Note: the PDK is modified. The flow below ran on ASAP7 with modified .lib files, in which the cells' delays, pin capacitances and power were randomly rescaled. The results are therefore not those of the original ASAP7. The other PDK files (.lef, .gds, wire RC) are unchanged.

File: src/rtl/demux_1to8_stream.sv
// 1-to-8 stream demultiplexer with a one-beat register per output channel.
// Beats are steered by in_sel; each channel pops independently of the rest.
module demux_1to8_stream #(
  parameter int width  = 4,
  parameter int swidth = 3
) (
  input  logic              clk,
  input  logic              rst_n,
  input  logic              in_valid,
  input  logic [width-1:0]  in_data,
  input  logic [swidth-1:0] in_sel,
  output logic              in_ready,
  output logic [width-1:0]  o0,
  output logic [width-1:0]  o1,
  output logic [width-1:0]  o2,
  output logic [width-1:0]  o3,
  output logic [width-1:0]  o4,
  output logic [width-1:0]  o5,
  output logic [width-1:0]  o6,
  output logic [width-1:0]  o7,
  output logic [7:0]        o_valid,
  input  logic [7:0]        o_ready,
  output logic [7:0]        xfer_cnt
);

  typedef enum logic {
    EMPTY = 1'b0,
    FULL  = 1'b1
  } ch_state_e;

  ch_state_e        st_q   [8];
  logic [width-1:0] data_q [8];
  logic [7:0]       cnt_q;
  logic [7:0]       cnt_d;
  logic [7:0]       load;
  logic [7:0]       pop;
  logic             accept;

  // A full slot may take a new beat only if it drains on the same edge.
  always_comb begin
    in_ready = rst_n & (~o_valid[in_sel] | o_ready[in_sel]);
  end

  assign accept = in_valid & in_ready;

  for (genvar k = 0; k < 8; k++) begin : g_ch
    assign o_valid[k] = (st_q[k] == FULL);
    assign pop[k]     = o_valid[k] & o_ready[k];
    assign load[k]    = accept & (in_sel == swidth'(k));

    always_ff @(posedge clk) begin
      if (!rst_n) begin
        st_q[k]   <= EMPTY;
        data_q[k] <= '0;
      end else begin
        unique case (st_q[k])
          EMPTY: begin
            if (load[k]) begin
              st_q[k]   <= FULL;
              data_q[k] <= in_data;
            end
          end
          FULL: begin
            if (load[k]) begin
              data_q[k] <= in_data;
            end else if (pop[k]) begin
              st_q[k] <= EMPTY;
            end
          end
          default: st_q[k] <= EMPTY;
        endcase
      end
    end
  end

  always_comb begin
    cnt_d = cnt_q;
    if (accept) begin
      cnt_d = cnt_q + 8'd1;
    end
  end

  always_ff @(posedge clk) begin
    if (!rst_n) begin
      cnt_q <= '0;
    end else begin
      cnt_q <= cnt_d;
    end
  end

  assign xfer_cnt = cnt_q;
  assign o0 = data_q[0];
  assign o1 = data_q[1];
  assign o2 = data_q[2];
  assign o3 = data_q[3];
  assign o4 = data_q[4];
  assign o5 = data_q[5];
  assign o6 = data_q[6];
  assign o7 = data_q[7];

endmodule
File: config.mk
export PLATFORM = asap7
export DESIGN_NAME = demux_1to8_stream
export DESIGN_NICKNAME = d
export VERILOG_FILES = /design/src/rtl/demux_1to8_stream.sv
export SDC_FILE = /design/constraint.sdc
export NUM_CORES = 1
export LEC_CHECK = 0
export BUFFER_PORTS_ARGS = -buffer_cell BUFx2_ASAP7_75t_R
export CAP_MARGIN = 20
export CORE_AREA = 1.2 1.2 8.4 12.1
export CORNER = TC
export CTS_BUF_LIST = BUFx8_ASAP7_75t_R
export DETAILED_ROUTE_END_ITERATION = 10
export DIE_AREA = 0 0 9.6 13.3
export PLACE_DENSITY = 0.84
export SYNTH_ARGS = -nofsm -noshare
export SYNTH_HDL_FRONTEND = slang
export SYNTH_SLANG_ARGS = --single-unit
export TC_NLDM_LIB_FILES = /design/modified/asap7sc7p5t_AO_RVT_TT_nldm_211120.lib /design/modified/asap7sc7p5t_INVBUF_RVT_TT_nldm_220122.lib /design/modified/asap7sc7p5t_OA_RVT_TT_nldm_211120.lib /design/modified/asap7sc7p5t_SIMPLE_RVT_TT_nldm_211120.lib /design/modified/asap7sc7p5t_SEQ_RVT_TT_nldm_220123.lib
export TNS_END_PERCENT = 10
File: constraint.sdc
# times in ps, capacitances in fF
create_clock -name clk -period 350 [get_ports clk]
set_clock_uncertainty 10 [all_clocks]
set_input_delay 52.5 -clock clk [delete_from_list [all_inputs] [get_ports clk]]
set_output_delay 52.5 -clock clk [all_outputs]
set_load 0.5 [all_outputs]
File: asap7_excerpts/config.mk
# Excerpt of asap7/config.mk
# A value set with ?= is a default, which the design's own settings replace.
export DONT_USE_CELLS          = *x1p*_ASAP7* *xp*_ASAP7*
export DONT_USE_CELLS          += SDF* ICG*
export IO_PLACER_H             ?= M4
export IO_PLACER_V             ?= M5
export MIN_ROUTING_LAYER       ?= M2
export MIN_CLK_ROUTING_LAYER   ?= M4
export MAX_ROUTING_LAYER       ?= M7
File: asap7_excerpts/tech.lef
# Excerpt of asap7/lef/asap7_tech_1x_201209.lef
LAYER M2
  TYPE ROUTING ;
  DIRECTION HORIZONTAL ;
  WIDTH 0.018 ;
  PITCH 0.045 0.036 ;
END M2
LAYER M3
  TYPE ROUTING ;
  DIRECTION VERTICAL ;
  PITCH 0.036 ;
  WIDTH 0.018 ;
END M3
LAYER M4
  TYPE ROUTING ;
  DIRECTION HORIZONTAL ;
  PITCH 0.048 ;
  WIDTH 0.024 ;
END M4
LAYER M5
  TYPE ROUTING ;
  DIRECTION VERTICAL ;
  PITCH 0.048 ;
  WIDTH 0.024 ;
END M5
LAYER M6
  TYPE ROUTING ;
  DIRECTION HORIZONTAL ;
  PITCH 0.064 ;
  WIDTH 0.032 ;
END M6
LAYER M7
  TYPE ROUTING ;
  DIRECTION VERTICAL ;
  PITCH 0.064 ;
  WIDTH 0.032 ;
  TYPE ROUTING ;
  DIRECTION VERTICAL ;
END M7
# Excerpt of asap7/lef/asap7sc7p5t_28_R_1x_220121a.lef
SITE asap7sc7p5t
  CLASS CORE ;
  SIZE 0.054 BY 0.270 ;
END asap7sc7p5t
File: asap7_excerpts/setRC.tcl
# Excerpt of asap7/setRC.tcl
# kohm/um and fF/um, for estimates until the routed wires are extracted.
set_layer_rc -layer M2 -resistance 4.62311E-02 -capacitance 1.84542E-01
set_layer_rc -layer M3 -resistance 3.63251E-02 -capacitance 1.53955E-01
set_layer_rc -layer M4 -resistance 2.03083E-02 -capacitance 1.89434E-01
set_layer_rc -layer M5 -resistance 1.93005E-02 -capacitance 1.71593E-01
set_layer_rc -layer M6 -resistance 1.18619E-02 -capacitance 1.76146E-01
set_layer_rc -layer M7 -resistance 1.25311E-02 -capacitance 1.47030E-01
set_wire_rc -signal -resistance 3.23151E-02 -capacitance 1.73323E-01
set_wire_rc -clock -resistance 5.13971E-02 -capacitance 1.44549E-01
File: asap7_excerpts/modified/cells.lib
/* modified .lib (not the original values) */
/* An excerpt, not the whole library; the values are the modified ones that the flow read. It holds,
   for a selection of cell families, the type with the most total area after synthesis of run 1.
   Some cells of the worst setup path after synthesis of run 1 are included. Some of that path's
   arcs have their delay table, with only the index points near the path's slews and loads. Where
   several tables fit an arc's edges, the slowest sets its delay; tables that set no delay on this
   path are left out. Further tables are examples, with their first few index points only. All files
   have the units and conditions of the first. Other cells, attributes and tables are omitted. */
/* /design/modified/asap7sc7p5t_AO_RVT_TT_nldm_211120.lib (modified) */
library (asap7sc7p5t_AO_RVT_TT_nldm_211120) {
  delay_model : table_lookup;
  capacitive_load_unit (1,ff);
  leakage_power_unit : "1pW";
  time_unit : "1ps";
  voltage_unit : "1V";
  nom_voltage : 0.7;
  lu_table_template (delay_template_7x7_x1) {
    variable_1 : input_net_transition;
    variable_2 : total_output_net_capacitance;
  }
  power_lut_template (power_template_7x7_x1) {
    variable_1 : input_transition_time;
    variable_2 : total_output_net_capacitance;
  }
  cell (AO211x2_ASAP7_75t_R) {
    area : 0.23328;
    pin (Y) {
      direction : output;
      function : "(A1 * A2) + (B) + (C)";
      timing () {
        related_pin : "B";
        timing_sense : positive_unate;
        timing_type : combinational;
        when : "(A1 * !A2 * !C)";
        cell_fall (delay_template_7x7_x1) {
          index_1 ("10, 20");
          index_2 ("1.44, 2.88");
          values ( \
            "22.6987, 25.8528", \
            "24.9712, 28.1158" \
          );
        }
      }
    }
    pin (A1) {
      direction : input;
      capacitance : 0.651349;
      rise_capacitance : 0.640602;
      fall_capacitance : 0.651349;
    }
    pin (A2) {
      direction : input;
      capacitance : 0.613721;
      rise_capacitance : 0.608251;
      fall_capacitance : 0.613721;
    }
    pin (B) {
      direction : input;
      capacitance : 0.590496;
      rise_capacitance : 0.580634;
      fall_capacitance : 0.590496;
    }
    pin (C) {
      direction : input;
      capacitance : 0.619106;
      rise_capacitance : 0.619106;
      fall_capacitance : 0.617793;
    }
  }
  cell (AO21x1_ASAP7_75t_R) {
    area : 0.08748;
    leakage_power () {
      value : 72.7998;
    }
    pin (Y) {
      direction : output;
      function : "(A1 * A2) + (B)";
      internal_power () {
        related_pin : "B";
        when : "(!A1 * !A2)";
        rise_power (power_template_7x7_x1) {
          index_1 ("5, 10");
          index_2 ("0.72, 1.44");
          values ( \
            "0.157672, 0.163997", \
            "0.151183, 0.15715" \
          );
        }
      }
    }
    pin (A1) {
      direction : input;
      capacitance : 0.400338;
      rise_capacitance : 0.400338;
      fall_capacitance : 0.394185;
    }
    pin (A2) {
      direction : input;
      capacitance : 0.410414;
      rise_capacitance : 0.410414;
      fall_capacitance : 0.410119;
    }
    pin (B) {
      direction : input;
      capacitance : 0.410931;
      rise_capacitance : 0.406447;
      fall_capacitance : 0.410931;
    }
  }
}
/* /design/modified/asap7sc7p5t_INVBUF_RVT_TT_nldm_220122.lib (modified) */
library (asap7sc7p5t_INVBUF_RVT_TT_nldm_211120) {
  lu_table_template (delay_template_7x7_x1) {
    variable_1 : input_net_transition;
    variable_2 : total_output_net_capacitance;
  }
  power_lut_template (power_template_7x7_x1) {
    variable_1 : input_transition_time;
    variable_2 : total_output_net_capacitance;
  }
  cell (BUFx2_ASAP7_75t_R) {
    area : 0.0729;
    leakage_power () {
      value : 85.9484;
    }
    pin (Y) {
      direction : output;
      function : "A";
      internal_power () {
        related_pin : "A";
        rise_power (power_template_7x7_x1) {
          index_1 ("5, 10");
          index_2 ("1.44, 2.88");
          values ( \
            "0.15989, 0.167536", \
            "0.156536, 0.163547" \
          );
        }
      }
    }
    pin (A) {
      direction : input;
      capacitance : 0.534279;
      rise_capacitance : 0.534279;
      fall_capacitance : 0.53423;
    }
  }
  cell (BUFx6f_ASAP7_75t_R) {
    area : 0.1458;
    pin (Y) {
      direction : output;
      function : "A";
      timing () {
        related_pin : "A";
        timing_sense : positive_unate;
        timing_type : combinational;
        cell_fall (delay_template_7x7_x1) {
          index_1 ("5, 10, 20, 40");
          index_2 ("2.88, 5.76, 11.52");
          values ( \
            "15.5387, 17.7422, 21.4268", \
            "17.3321, 19.5375, 23.2295", \
            "20.8352, 23.0093, 26.7018", \
            "26.7282, 29.0103, 32.831" \
          );
        }
      }
    }
    pin (A) {
      direction : input;
      capacitance : 1.20287;
      rise_capacitance : 1.20169;
      fall_capacitance : 1.20287;
    }
  }
  cell (INVx1_ASAP7_75t_R) {
    area : 0.04374;
    leakage_power () {
      value : 21.9983;
    }
    pin (Y) {
      direction : output;
      function : "!A";
      timing () {
        related_pin : "A";
        timing_sense : negative_unate;
        timing_type : combinational;
        cell_rise (delay_template_7x7_x1) {
          index_1 ("5, 10, 20");
          index_2 ("0.72, 1.44, 2.88");
          values ( \
            "9.60094, 13.6793, 21.6499", \
            "12.0921, 16.1461, 24.0649", \
            "16.1145, 21.2234, 29.4188" \
          );
        }
      }
    }
    pin (A) {
      direction : input;
      capacitance : 0.570334;
      rise_capacitance : 0.570334;
      fall_capacitance : 0.570075;
    }
  }
}
/* /design/modified/asap7sc7p5t_OA_RVT_TT_nldm_211120.lib (modified) */
library (asap7sc7p5t_OA_RVT_TT_nldm_211120) {
  lu_table_template (delay_template_7x7_x1) {
    variable_1 : input_net_transition;
    variable_2 : total_output_net_capacitance;
  }
  cell (OA211x2_ASAP7_75t_R) {
    area : 0.11664;
    leakage_power () {
      value : 83.9764;
    }
    pin (Y) {
      direction : output;
      function : "(A1 * B * C) + (A2 * B * C)";
      timing () {
        related_pin : "B";
        timing_sense : positive_unate;
        timing_type : combinational;
        when : "(A1 * A2 * C)";
        cell_fall (delay_template_7x7_x1) {
          index_1 ("5, 10, 20");
          index_2 ("1.44, 2.88, 5.76");
          values ( \
            "38.2481, 42.618, 49.6246", \
            "40.1506, 44.5571, 51.5224", \
            "43.748, 48.1333, 55.1458" \
          );
        }
      }
    }
    pin (A1) {
      direction : input;
      capacitance : 0.409997;
      rise_capacitance : 0.405823;
      fall_capacitance : 0.409997;
    }
    pin (A2) {
      direction : input;
      capacitance : 0.434203;
      rise_capacitance : 0.433987;
      fall_capacitance : 0.434203;
    }
    pin (B) {
      direction : input;
      capacitance : 0.330802;
      rise_capacitance : 0.330802;
      fall_capacitance : 0.325541;
    }
    pin (C) {
      direction : input;
      capacitance : 0.339741;
      rise_capacitance : 0.339741;
      fall_capacitance : 0.332519;
    }
  }
}
/* /design/modified/asap7sc7p5t_SIMPLE_RVT_TT_nldm_211120.lib (modified) */
library (asap7sc7p5t_SIMPLE_RVT_TT_nldm_211120) {
  lu_table_template (delay_template_7x7_x1) {
    variable_1 : input_net_transition;
    variable_2 : total_output_net_capacitance;
  }
  cell (AND2x2_ASAP7_75t_R) {
    area : 0.08748;
    leakage_power () {
      value : 107.846;
    }
    pin (Y) {
      direction : output;
      function : "(A * B)";
      timing () {
        related_pin : "A";
        timing_sense : positive_unate;
        timing_type : combinational;
        cell_fall (delay_template_7x7_x1) {
          index_1 ("40, 80");
          index_2 ("1.44, 2.88, 5.76");
          values ( \
            "42.3195, 46.5454, 53.5796", \
            "55.4527, 59.9904, 67.3703" \
          );
        }
      }
    }
    pin (A) {
      direction : input;
      capacitance : 0.401161;
      rise_capacitance : 0.401161;
      fall_capacitance : 0.390185;
    }
    pin (B) {
      direction : input;
      capacitance : 0.436847;
      rise_capacitance : 0.436601;
      fall_capacitance : 0.436847;
    }
  }
  cell (NAND2x1_ASAP7_75t_R) {
    area : 0.08748;
    leakage_power () {
      value : 63.8648;
    }
    pin (Y) {
      direction : output;
      function : "(!A) + (!B)";
      timing () {
        related_pin : "A";
        timing_sense : negative_unate;
        timing_type : combinational;
        cell_rise (delay_template_7x7_x1) {
          index_1 ("5, 10");
          index_2 ("0.72, 1.44, 2.88");
          values ( \
            "9.44316, 12.1406, 17.4017", \
            "11.0042, 13.7901, 19.0337" \
          );
        }
      }
    }
    pin (A) {
      direction : input;
      capacitance : 0.891165;
      rise_capacitance : 0.891165;
      fall_capacitance : 0.858574;
    }
    pin (B) {
      direction : input;
      capacitance : 0.891298;
      rise_capacitance : 0.889959;
      fall_capacitance : 0.891298;
    }
  }
  cell (NOR2x1_ASAP7_75t_R) {
    area : 0.08748;
    leakage_power () {
      value : 69.7534;
    }
    pin (Y) {
      direction : output;
      function : "(!A * !B)";
    }
    pin (A) {
      direction : input;
      capacitance : 0.761034;
      rise_capacitance : 0.732445;
      fall_capacitance : 0.761034;
    }
    pin (B) {
      direction : input;
      capacitance : 0.773057;
      rise_capacitance : 0.773057;
      fall_capacitance : 0.77118;
    }
  }
  cell (NOR3x2_ASAP7_75t_R) {
    area : 0.2916;
    pin (Y) {
      direction : output;
      function : "(!A * !B * !C)";
      timing () {
        related_pin : "B";
        timing_sense : negative_unate;
        timing_type : combinational;
        cell_rise (delay_template_7x7_x1) {
          index_1 ("10, 20, 40");
          index_2 ("1.44, 2.88");
          values ( \
            "16.8357, 20.6268", \
            "19.9136, 24.0381", \
            "23.9657, 28.9067" \
          );
        }
      }
    }
    pin (A) {
      direction : input;
      capacitance : 2.02377;
      rise_capacitance : 2.02377;
      fall_capacitance : 2.01781;
    }
    pin (B) {
      direction : input;
      capacitance : 1.97915;
      rise_capacitance : 1.90169;
      fall_capacitance : 1.97915;
    }
    pin (C) {
      direction : input;
      capacitance : 1.82573;
      rise_capacitance : 1.73978;
      fall_capacitance : 1.82573;
    }
  }
  cell (OR3x1_ASAP7_75t_R) {
    area : 0.08748;
    leakage_power () {
      value : 60.2598;
    }
    pin (Y) {
      direction : output;
      function : "(A) + (B) + (C)";
      timing () {
        related_pin : "A";
        timing_sense : positive_unate;
        timing_type : combinational;
        cell_rise (delay_template_7x7_x1) {
          index_1 ("5, 10");
          index_2 ("0.72, 1.44, 2.88");
          values ( \
            "11.5751, 14.2375, 19.2972", \
            "13.0329, 15.6904, 20.758" \
          );
        }
      }
    }
    pin (A) {
      direction : input;
      capacitance : 0.437717;
      rise_capacitance : 0.437717;
      fall_capacitance : 0.436165;
    }
    pin (B) {
      direction : input;
      capacitance : 0.409266;
      rise_capacitance : 0.40089;
      fall_capacitance : 0.409266;
    }
    pin (C) {
      direction : input;
      capacitance : 0.409478;
      rise_capacitance : 0.40032;
      fall_capacitance : 0.409478;
    }
  }
}
/* /design/modified/asap7sc7p5t_SEQ_RVT_TT_nldm_220123.lib (modified) */
library (asap7sc7p5t_SEQ_RVT_TT_nldm_220123) {
  lu_table_template (delay_template_7x7) {
    variable_1 : input_net_transition;
    variable_2 : total_output_net_capacitance;
  }
  power_lut_template (passive_power_template_7x1) {
    variable_1 : input_transition_time;
  }
  cell (DFFHQNx1_ASAP7_75t_R) {
    area : 0.2916;
    leakage_power () {
      value : 172.303;
    }
    pin (QN) {
      direction : output;
      function : "IQN";
      timing () {
        related_pin : "CLK";
        timing_sense : non_unate;
        timing_type : rising_edge;
        cell_fall (delay_template_7x7) {
          index_1 ("5, 10");
          index_2 ("1.44, 2.88");
          values ( \
            "69.8682, 81.344", \
            "72.2658, 83.7427" \
          );
        }
      }
    }
    pin (CLK) {
      direction : input;
      capacitance : 0.351305;
      rise_capacitance : 0.351106;
      fall_capacitance : 0.351305;
      internal_power () {
        when : "(!D * !QN)";
        fall_power (passive_power_template_7x1) {
          index_1 ("5, 10");
          values ( \
            "0.539407, 0.536181" \
          );
        }
      }
    }
    pin (D) {
      direction : input;
      capacitance : 0.413528;
      rise_capacitance : 0.413528;
      fall_capacitance : 0.411222;
    }
    ff (IQN,IQNN) {
      clocked_on : "CLK";
      next_state : "!D";
    }
  }
}
The following results are with the modified .lib, not the original.
[The excerpt's cells in the synthesized netlist of run 1]
Instances and area
  DFFHQNx1: count 48, area of all instances 13.997 um^2
  AO21x1: count 39, area of all instances 3.412 um^2
  BUFx2: count 41, area of all instances 2.989 um^2
  INVx1: count 54, area of all instances 2.362 um^2
  OA211x2: count 19, area of all instances 2.216 um^2
  AND2x2: count 23, area of all instances 2.012 um^2
  NOR2x1: count 13, area of all instances 1.137 um^2
  NAND2x1: count 11, area of all instances 0.962 um^2
  BUFx6f: count 5, area of all instances 0.729 um^2
  AO211x2: count 3, area of all instances 0.700 um^2
  OR3x1: count 8, area of all instances 0.700 um^2
  NOR3x2: count 1, area of all instances 0.292 um^2
  other types (20): count 62, area of all instances 7.115 um^2
  total: count 327, area of all instances 38.622 um^2

[Slew, load and delay along the worst setup path after synthesis of run 1]
No wires, ideal clock.
Launch
  path kind: register to register
  clock arrival at the launching flip-flop: 0.0 ps
Arcs
  DFFHQNx1: pins CLK to QN, transitions rise to fall, input slew 0.0 ps, load capacitance 2.18 fF, arc delay 73.4 ps
  AND2x2: pins A to Y, transitions fall to fall, input slew 41.5 ps, load capacitance 0.59 fF, arc delay 40.3 ps
  AO211x2: pins B to Y, transitions fall to fall, input slew 11.0 ps, load capacitance 0.28 fF, arc delay 20.4 ps
  AO32x1: pins B2 to Y, transitions fall to fall, input slew 6.7 ps, load capacitance 1.22 fF, arc delay 28.7 ps
  OA211x2: pins B to Y, transitions fall to fall, input slew 13.8 ps, load capacitance 1.20 fF, arc delay 40.8 ps
  BUFx6f: pins A to Y, transitions fall to fall, input slew 16.1 ps, load capacitance 3.93 fF, arc delay 20.3 ps
  BUFx6f: pins A to Y, transitions fall to fall, input slew 9.1 ps, load capacitance 4.54 fF, arc delay 18.3 ps
  AND5x2: pins D to Y, transitions fall to fall, input slew 9.6 ps, load capacitance 1.98 fF, arc delay 39.5 ps
  NOR3x2: pins B to Y, transitions fall to rise, input slew 17.1 ps, load capacitance 0.41 fF, arc delay 16.1 ps
End of the path
  data arrival time: 297.7 ps
  data required time: 313.1 ps
  slack: 15.4 ps

The following results are with the modified .lib, not the original.
==> results of run 1 <==
through the flow:
step / setup WS (ps) / total power [W]
final: 12.87 / 0.0003006
after global routing: 3.582 / 0.0003092
after CTS: 14.39 / 0.0003018
after detailed placement: 16.59 / 0.0002102
after global placement: 19.93 / 0.0002097
after floorplan: 15.41 / 0.0001999
layout make-up:
class / instances / area share
clock inverter: 3 / 0.004624
clock buffer: 5 / 0.01982
inverter: 58 / 0.05911
timing repair buffer: 78 / 0.1354
sequential: 48 / 0.3170
multi-input combinational: 174 / 0.4125
tap: 78 / 0.05152
power by group:
| part | leakage [nW] | switching (W) | internal, W | total [W] |
|---|---|---|---|---|
| Combinational | 19.1 | 0.0000230 | 0.0000232 | 0.0000462 |
| Sequential | 7.92 | 0.00000160 | 0.000159 | 0.000160 |
| Clock | 0.840 | 0.0000459 | 0.0000483 | 0.0000942 |
| Total | 27.8 | 0.0000706 | 0.000230 | 0.000301 |
what timing repair did:
item                                   in CTS  in global routing
setup endpoints to repair                   1                  0
setup buffers                               4                  0
hold buffers                                0                  0
endpoints found under the hold margin       0                  0
per-layer routing:
layer | vias up | share of wire | wire length [µm]
M7 | - | 0 | 0
M2 | 1477 | 0.33 | 256
M6 | 0 | 0 | 0
M5 | 0 | 0.040 | 31
M1 | 1129 | - | -
M4 | 40 | 0.089 | 69
M3 | 155 | 0.54 | 414
worst min-delay path, cell delays in order:
cell     delay, ps
BUFx2           14
OR2x2           15
AOI22x1          8
cells in the final DEF (no fill, tap or decap), drive strengths merged, types with 2 or more instances in the layout:
cell type and count:
AND2 24, AND3 5, AND4 16, AO21 39, AO211 3, AOI22 4, BUF 83, DFFHQN 48
INV 61, NAND2 11, NAND3 4, NOR2 13, OA21 2, OA211 19, OA22 3, OAI21 4
OR2 7, OR3 8, OR4 4
final timing paths:
check,cells after the start,startpoint,endpoint
min reg2reg,2,st_q[0][1],st_q[0][1]
min,3,o_ready[1],st_q[0][1]
max,5,st_q[1][3],in_ready
max reg2reg,8,st_q[1][3],data_q[0][3]
cell families after synthesis:
kind of cell           Yosys count
buffers and inverters          105
flip-flops                      48
AO/OA/AOI/OAI                   79
AND/OR/NAND/NOR                 95
registers in the layout (all words and copies together), names as in the netlist:
register	count
data_q	32
st_q	8
xfer_cnt	8
==> results.yml, run 1 <==
clock_tree:
  cts_tree: "done"
  cts_max_level: 2
  clkTransAtPathRegs_ps: 15
  clk_latency_ps: 47
  clockRootBuffer: "BUFx8"
  clkSinkCount: 48
  cts_resized: 0
  clk_path_buf_depth: 2
  cts_buffers: 5
power:
  p_leak_nw: 27.83
  power_density_nw_per_um2: 6809
  peakVddDrop_v: 0.002594
floorplanning:
  rows: 39
  num_io_pins: 67
  die_w_um: 9.600
  start_util: 0.5146
  fp.coreArea_um2: 75.06
  die_h_um: 13.30
  design.die.area_um2: 127.7
timing:
  fin_setup_tns_ps: 0
  tightest_slew_ps: 103.2
  finalHoldViolCount: 0
  setup_violations: 0
  relSlewSlack: 0.6776
  grt_setup_unrepaired: "false"
  period_share: 0.9632
  drv_slew: 0
  holdWs_ps: 15.41
  fin_crit_ps: 337.1
  max_freq_ghz: 2.966
critical_path:
  critPathMaxFanout: 2
  setup.worst_path.end_class: "output port"
  reg2reg_slack_ps: 13
  arrival_ps: 275
  cp-start-kind: "flip-flop"
  worstSetupPathType: "reg2out"
  max_stage_delay_ps: 72
  cp_top_family: "compound AO/OA/AOI/OAI gates"
  worst_path_max_delay_cell: "DFFHQNx1"
  required_ps: 288
  crit_buf_inv: 1
  path_cells: "AND2x2 > AO211x2 > AO32x1 > OA211x2 > BUFx2"
routing:
  vias: 2801
  ant_nets: 0
  routed_via_density: 6.309
  drt-total-wl_um: 772
  first_pass_iters: 3
  drc: 0
  drt_iter0_drc: 48
  routedWlPerCell_um: 1.739
synthesis:
  netlist_instances: 327
  ys_seq_area_frac: 0.3624
  synth_compound_area_frac: 0.2284
  synth_top_area_share: 0.3624
  synthXorXnorAreaFrac: 0
  syn_area_um2: 38.62
  ys_types: 32
  synthArstFlopShare: 0
  synth_comb_area_leader: "simple AND/OR/NAND/NOR gates"
  synth.area.top_cells: "DFFHQNx1 36%, AO21x1 8.8%, BUFx2 7.7%"
  synth-simple-area-share: 0.2431
  yosys.cell_count.top_type: "INVx1"
  synthAdderAreaFrac: 0
  syn-num-nets: 345
  synthTopCellsByCount: "54 x INVx1, 48 x DFFHQNx1, 41 x BUFx2"
  synth_flop_cell: "DFFHQNx1"
  syn_area_per_cell_um2: 0.1181
  synth_top_area_cell: "DFFHQNx1"
  yosys_warnings: 1
  synth-seq-cells: 48
global_routing:
  grtUsagem3: 0.1702
  grt_pass1_wl_um: 1255
  grt_start_max_net_pins: 44
  m2_usage: 0.1410
  overflow: 0
  gr-usage-all-layers: 0.07629
  use_m4: 0.03138
  grt_pass1_vias: 2690
  busiest_layer: "M3"
place:
  portBuffers: 66
  dpl.cell_count: 433
  dp_hpwl_um: 602.5
  post_dp_cell_area_um2: 42.81
  gp_congestion: 0.4961
finish:
  multi_input_area_um2: 18.21
  fin_cells: 444
  seq_area_um2: 14.00
  antenna_cells: 0
  drive_above_1_share: 0.4098
  nNetsFinal: 383
  final_core_util: 0.5882
  finalInstanceArea_um2: 44.15
  area_growth_pct: 14.31
  fillCellCount: 431
hold_path:
  worstHoldPathType: "in2reg"
job:
  drv_cap: 0
outcome:
  status: "completed"
Note: power is estimated with default switching activity, not from simulation.
==> inputs of run 2 (changes only) <==
CORE_AREA = 1.2 1.2 9.4 13.6   (was 1.2 1.2 8.4 12.1)
DIE_AREA = 0 0 10.6 14.8   (was 0 0 9.6 13.3)
PLACE_DENSITY = 0.7   (was 0.84)
The following results are with the modified .lib, not the original.
==> run 2 against run 1 <==
Net effect:
- critical endpoint unchanged
- via count is 2.4% lower
- first-iteration DRC count is 15% higher
- largest cell class unchanged
- clock power is 5.0% higher
- sequential cell count stayed put
==> results.yml, run 2 (synthesis gave the netlist of run 1 again) <==
floorplanning:
  die_w_um: 10.60
  rows: 45
  die_h_um: 14.80
  start_util: 0.3898
  fp.coreArea_um2: 99.07
  design.die.area_um2: 156.9
  num_io_pins: 67
timing:
  relSlewSlack: 0.6799
  fin_crit_ps: 336.3
  fin_setup_tns_ps: 0
  drv_slew: 0
  setup_violations: 0
  max_freq_ghz: 2.973
  finalHoldViolCount: 0
  tightest_slew_ps: 102.4
  grt_setup_unrepaired: "false"
  period_share: 0.9610
place:
  gp_congestion: 0.5418
  portBuffers: 66
  post_dp_cell_area_um2: 43.24
  dp_hpwl_um: 626.4
routing:
  ant_nets: 0
  vias: 2735
  routed_via_density: 6.011
  drc: 0
  first_pass_iters: 4
  routedWlPerCell_um: 1.760
  drt_iter0_drc: 55
  drt-total-wl_um: 801
global_routing:
  grt_pass1_wl_um: 1246
  grt_pass1_vias: 2547
  overflow: 0
  gr-usage-all-layers: 0.06306
  grt_start_max_net_pins: 23
finish:
  final_common_cell: "BUFx2"
  drive_above_1_share: 0.4110
  nNetsFinal: 382
  largest_register: "data_q"
  area_growth_pct: 15.10
  fillCellCount: 549
  finalInstanceArea_um2: 44.45
  antenna_cells: 0
  layout_common_cells: "66 x BUFx2, 54 x INVx1, 48 x DFFHQNx1"
  largest_reg_flops: 32
critical_path:
  cp-start-kind: "flip-flop"
  reg2reg_slack_ps: 16
  required_ps: 288
  reg2regPathDepth: 8
  reg2reg_to: "data_q[0][4]"
  critPathMaxFanout: 2
  endpoint: "in_ready"
  setup.worst_path.end_class: "output port"
  worstSetupPathType: "reg2out"
  startpoint: "st_q[1][3]"
  r2r-start: "st_q[0][0]"
  arrival_ps: 274
clock_tree:
  clkSinkCount: 48
  clockRootBuffer: "BUFx8"
  clk_latency_ps: 47
  cts_buffers: 5
  cts_tree: "done"
  clk_path_buf_depth: 2
  cts_max_level: 2
  cts_resized: 0
  clkTransAtPathRegs_ps: 16
job:
  drv_cap: 0
power:
  p_leak_nw: 27.70
  switching_share: 0.2421
  intPower_w: 0.0002310
  power_frac_seq: 0.525
  pwr-share-clk: 0.324
  peakVddDrop_v: 0.001985
  power_density_nw_per_um2: 6857
  comb_power_share: 0.151
  switching_power_w: 0.00007381
outcome:
  status: "completed"
hold_path:
  worstHoldPathType: "in2reg"
run 2: changes by cell type in the layout (fill, tap and decap cells not counted):
cell,before,now
INVx1,55,54
BUFx3,10,9
INVx3,2,3
INVx5,0,1
INVx4,1,0
run 2: worst min path at each step:
stage / from / endpoint / slack (ps) / depth (start not counted)
after floorplan: o_ready[0] / st_q[0][0] / 50 / 2
after global placement: o_ready[1] / st_q[0][1] / 68 / 3
after detailed placement: o_ready[1] / st_q[0][1] / 68 / 3
after CTS: o_ready[1] / st_q[0][1] / 14 / 3
after global routing: o_ready[1] / st_q[0][1] / 14 / 3
final: o_ready[1] / st_q[0][1] / 15 / 3
run 2: what timing repair did:
item / in CTS / in global routing
hold buffers: 0 / 0
setup endpoints to repair: 1 / 0
setup buffers: 2 / 0
hold endpoints to repair: 0 / 0
run 2: per-stage QoR:
| step | hold slack, ps | instances | setup slack [ps] | power, W | util |
|---|---|---|---|---|---|
| 2_1_floorplan | 50.03 | 327 | 15.41 | 0.0001999 | - |
| 3_3_place_gp | 68.43 | 446 | 18.80 | 0.0002105 | 0.4365 |
| 3_5_place_dp | 67.52 | 446 | 15.51 | 0.0002109 | 0.4365 |
| 4_1_cts | 14.16 | 455 | 11.69 | 0.0003069 | 0.4487 |
| 5_1_grt | 14.34 | 455 | 5.756 | 0.0003134 | 0.4487 |
| 6_report | 14.72 | 455 | 13.67 | 0.0003048 | 0.4487 |
run 2: final cells by class:
class	count	area [µm²]	area share
multi-input cells	174	18.21	0.4096
flip-flops and latches	48	14.00	0.3149
repair buffers	77	5.890	0.1325
well taps	90	2.624	0.05904
inverters	58	2.610	0.05871
clock buffers	5	0.8748	0.01968
clock inverters	3	0.2479	0.005576
run 2: layer usage:
layer / global-route usage / wire length, µm
M2: 0.1234 / 299
M3: 0.1374 / 407
M4: 0.02177 / 59
M6: 0 / 0
M5: 0.02206 / 34
M7: 0 / 0
run 2: worst max-delay path: stages (launching register included):
cell and delay [ps]:
DFFHQNx1 72, AND2x2 36, AO211x2 20, AO32x1 30, OA211x2 47, BUFx2 22
run 2: power groups by stage:
stage                     clock network, W  logic [W]  registers [W]
after floorplan                          0  0.0000350       0.000165
after global routing              0.000105  0.0000486       0.000160
after CTS                         0.000100  0.0000465       0.000160
after detailed placement                 0  0.0000458       0.000165
final                            0.0000989  0.0000460       0.000160
after global placement                   0  0.0000454       0.000165
==> inputs of run 3 (changes only) <==
BUFFER_PORTS_ARGS = unset   (was -buffer_cell BUFx2_ASAP7_75t_R)
DONT_BUFFER_PORTS = 1   (was unset)
PLACE_DENSITY = 0.64   (was 0.7)
The following results are with the modified .lib, not the original.
==> run 3 against run 2 <==
Net effect:
- final cell count is 12% lower
- cell area is 9.4% lower
- register-to-register slack worse by 9.8 ps
- sequential power hardly changed
- global-route usage is 0.16 points higher
- count of clock-buffer cells in the layout stayed put
- combinational power is 22% lower
- highest routed layer unchanged
==> results.yml, run 3 (synthesis gave the netlist of run 1 again) <==
outcome:
  status: "completed"
global_routing:
  grt_start_max_net_pins: 41
  gr-usage-all-layers: 0.06462
  overflow: 0
  grt_pass1_wl_um: 1249
  grt_pass1_vias: 2408
power:
  p_leak_nw: 23.63
  power_density_nw_per_um2: 7216
  peakVddDrop_v: 0.002150
timing:
  relSlewSlack: 0.6878
  drv_slew: 0
  tightest_slew_ps: 99.92
  period_share: 0.9872
  grt_setup_unrepaired: "true"
  fin_crit_ps: 345.5
  max_freq_ghz: 2.894
  holdWs_ps: 6.098
  timing.final.ws_setup_ps: 4.490
  finalHoldViolCount: 0
  setup_violations: 0
clock_tree:
  cts_max_level: 2
  cts_tree: "done"
  cts_buffers: 5
  clkTransAtPathRegs_ps: 15
  clk_path_buf_depth: 2
  clkSinkCount: 48
  clk_latency_ps: 46
  clockRootBuffer: "BUFx8"
critical_path:
  cp-start-kind: "flip-flop"
  worstSetupPathType: "reg2out"
  arrival_ps: 283
  required_ps: 288
  setup.worst_path.end_class: "output port"
  critPathMaxFanout: 10
routing:
  ant_nets: 0
  drc: 0
  routed_via_density: 6.426
  routedWlPerCell_um: 2.070
  vias: 2564
  drt_iter0_drc: 40
  first_pass_iters: 4
  drt-total-wl_um: 826
finish:
  final_common_cell: "INVx1"
  fillCellCount: 518
  multi_input_area_um2: 18.21
  largest_reg_flops: 32
  fin_cells: 399
  largest_register: "data_q"
  layout_common_cells: "55 x INVx1, 48 x DFFHQNx1, 39 x AO21x1"
  area_growth_pct: 4.229
  nNetsFinal: 326
  seq_area_um2: 14.00
  drive_above_1_share: 0.3010
  antenna_cells: 0
floorplanning:
  design.die.area_um2: 156.9
  die_h_um: 14.80
  num_io_pins: 67
  rows: 45
  die_w_um: 10.60
  start_util: 0.3898
  fp.coreArea_um2: 99.07
job:
  drv_cap: 0
place:
  gp_congestion: 0.5374
  dpl.cell_count: 377
  place_ws_ps: 18.76
  dp_hpwl_um: 602.5
  portBuffers: 0
hold_path:
  worstHoldPathType: "in2reg"
==> run 3: path summary, 6_finish.rpt <==
| kind | slack (ps) | cells past startpoint | startpoint | end |
|---|---|---|---|---|
| setup reg to reg | 6 | 8 | st_q[1][2] | data_q[0][3] |
| hold reg to reg | 75 | 2 | st_q[0][1] | st_q[0][1] |
| setup / recovery | 4 | 5 | st_q[1][2] | in_ready |
| hold / removal | 6 | 3 | in_data[3] | data_q[1][15] |
==> run 3: timing repair <==
action,4_1_cts,5_1_grt
gates resized for setup,0,2
setup endpoints to repair,0,1
setup buffers,0,4
hold buffers,10,0
hold endpoints to repair,25,0
==> run 3: layout make-up <==
type | instances | share of cell area
Clock buffer | 5 | 0.02173
Inverter | 58 | 0.06483
Multi-Input combinational cell | 174 | 0.4524
Sequential cell | 48 | 0.3477
Clock inverter | 3 | 0.004708
Tap cell | 90 | 0.06519
Timing Repair Buffer | 21 | 0.04346
==> run 3: routing by layer <==
layer	routed length, µm	vias up	GRT usage
M3	399	145	0.1374
M2	279	1362	0.1183
M7	0	-	0
M4	89	41	0.03162
M1	-	1016	-
M5	57	0	0.02685
M6	0	0	0
==> run 3: per-stage QoR <==
| step | area (µm²) | util | setup TNS, ps | total power, W |
|---|---|---|---|---|
| 2_1_floorplan | 38.62 | - | 0 | 0.0001999 |
| 3_3_place_gp | 38.05 | 0.3841 | 0 | 0.0001967 |
| 3_5_place_dp | 38.05 | 0.3841 | 0 | 0.0001970 |
| 4_1_cts | 39.85 | 0.4022 | 0 | 0.0002912 |
| 5_1_grt | 40.26 | 0.4063 | -9.037 | 0.0002981 |
| 6_report | 40.26 | 0.4063 | 0 | 0.0002905 |
==> run 3: where the power goes <==
part	leakage (nW)	internal (W)	total (W)	switching, W
combinational	14.9	0.0000191	0.0000361	0.0000170
clock	0.829	0.0000480	0.0000943	0.0000463
sequential	7.92	0.000158	0.000160	0.00000157
total	23.6	0.000226	0.000290	0.0000649
==> run 3: critical path: stages, from the launching register on <==
cell      delay, ps
DFFHQNx1         72
AND2x2           37
AO211x2          20
AO32x1           31
OA211x2          50
BUFx6f           25
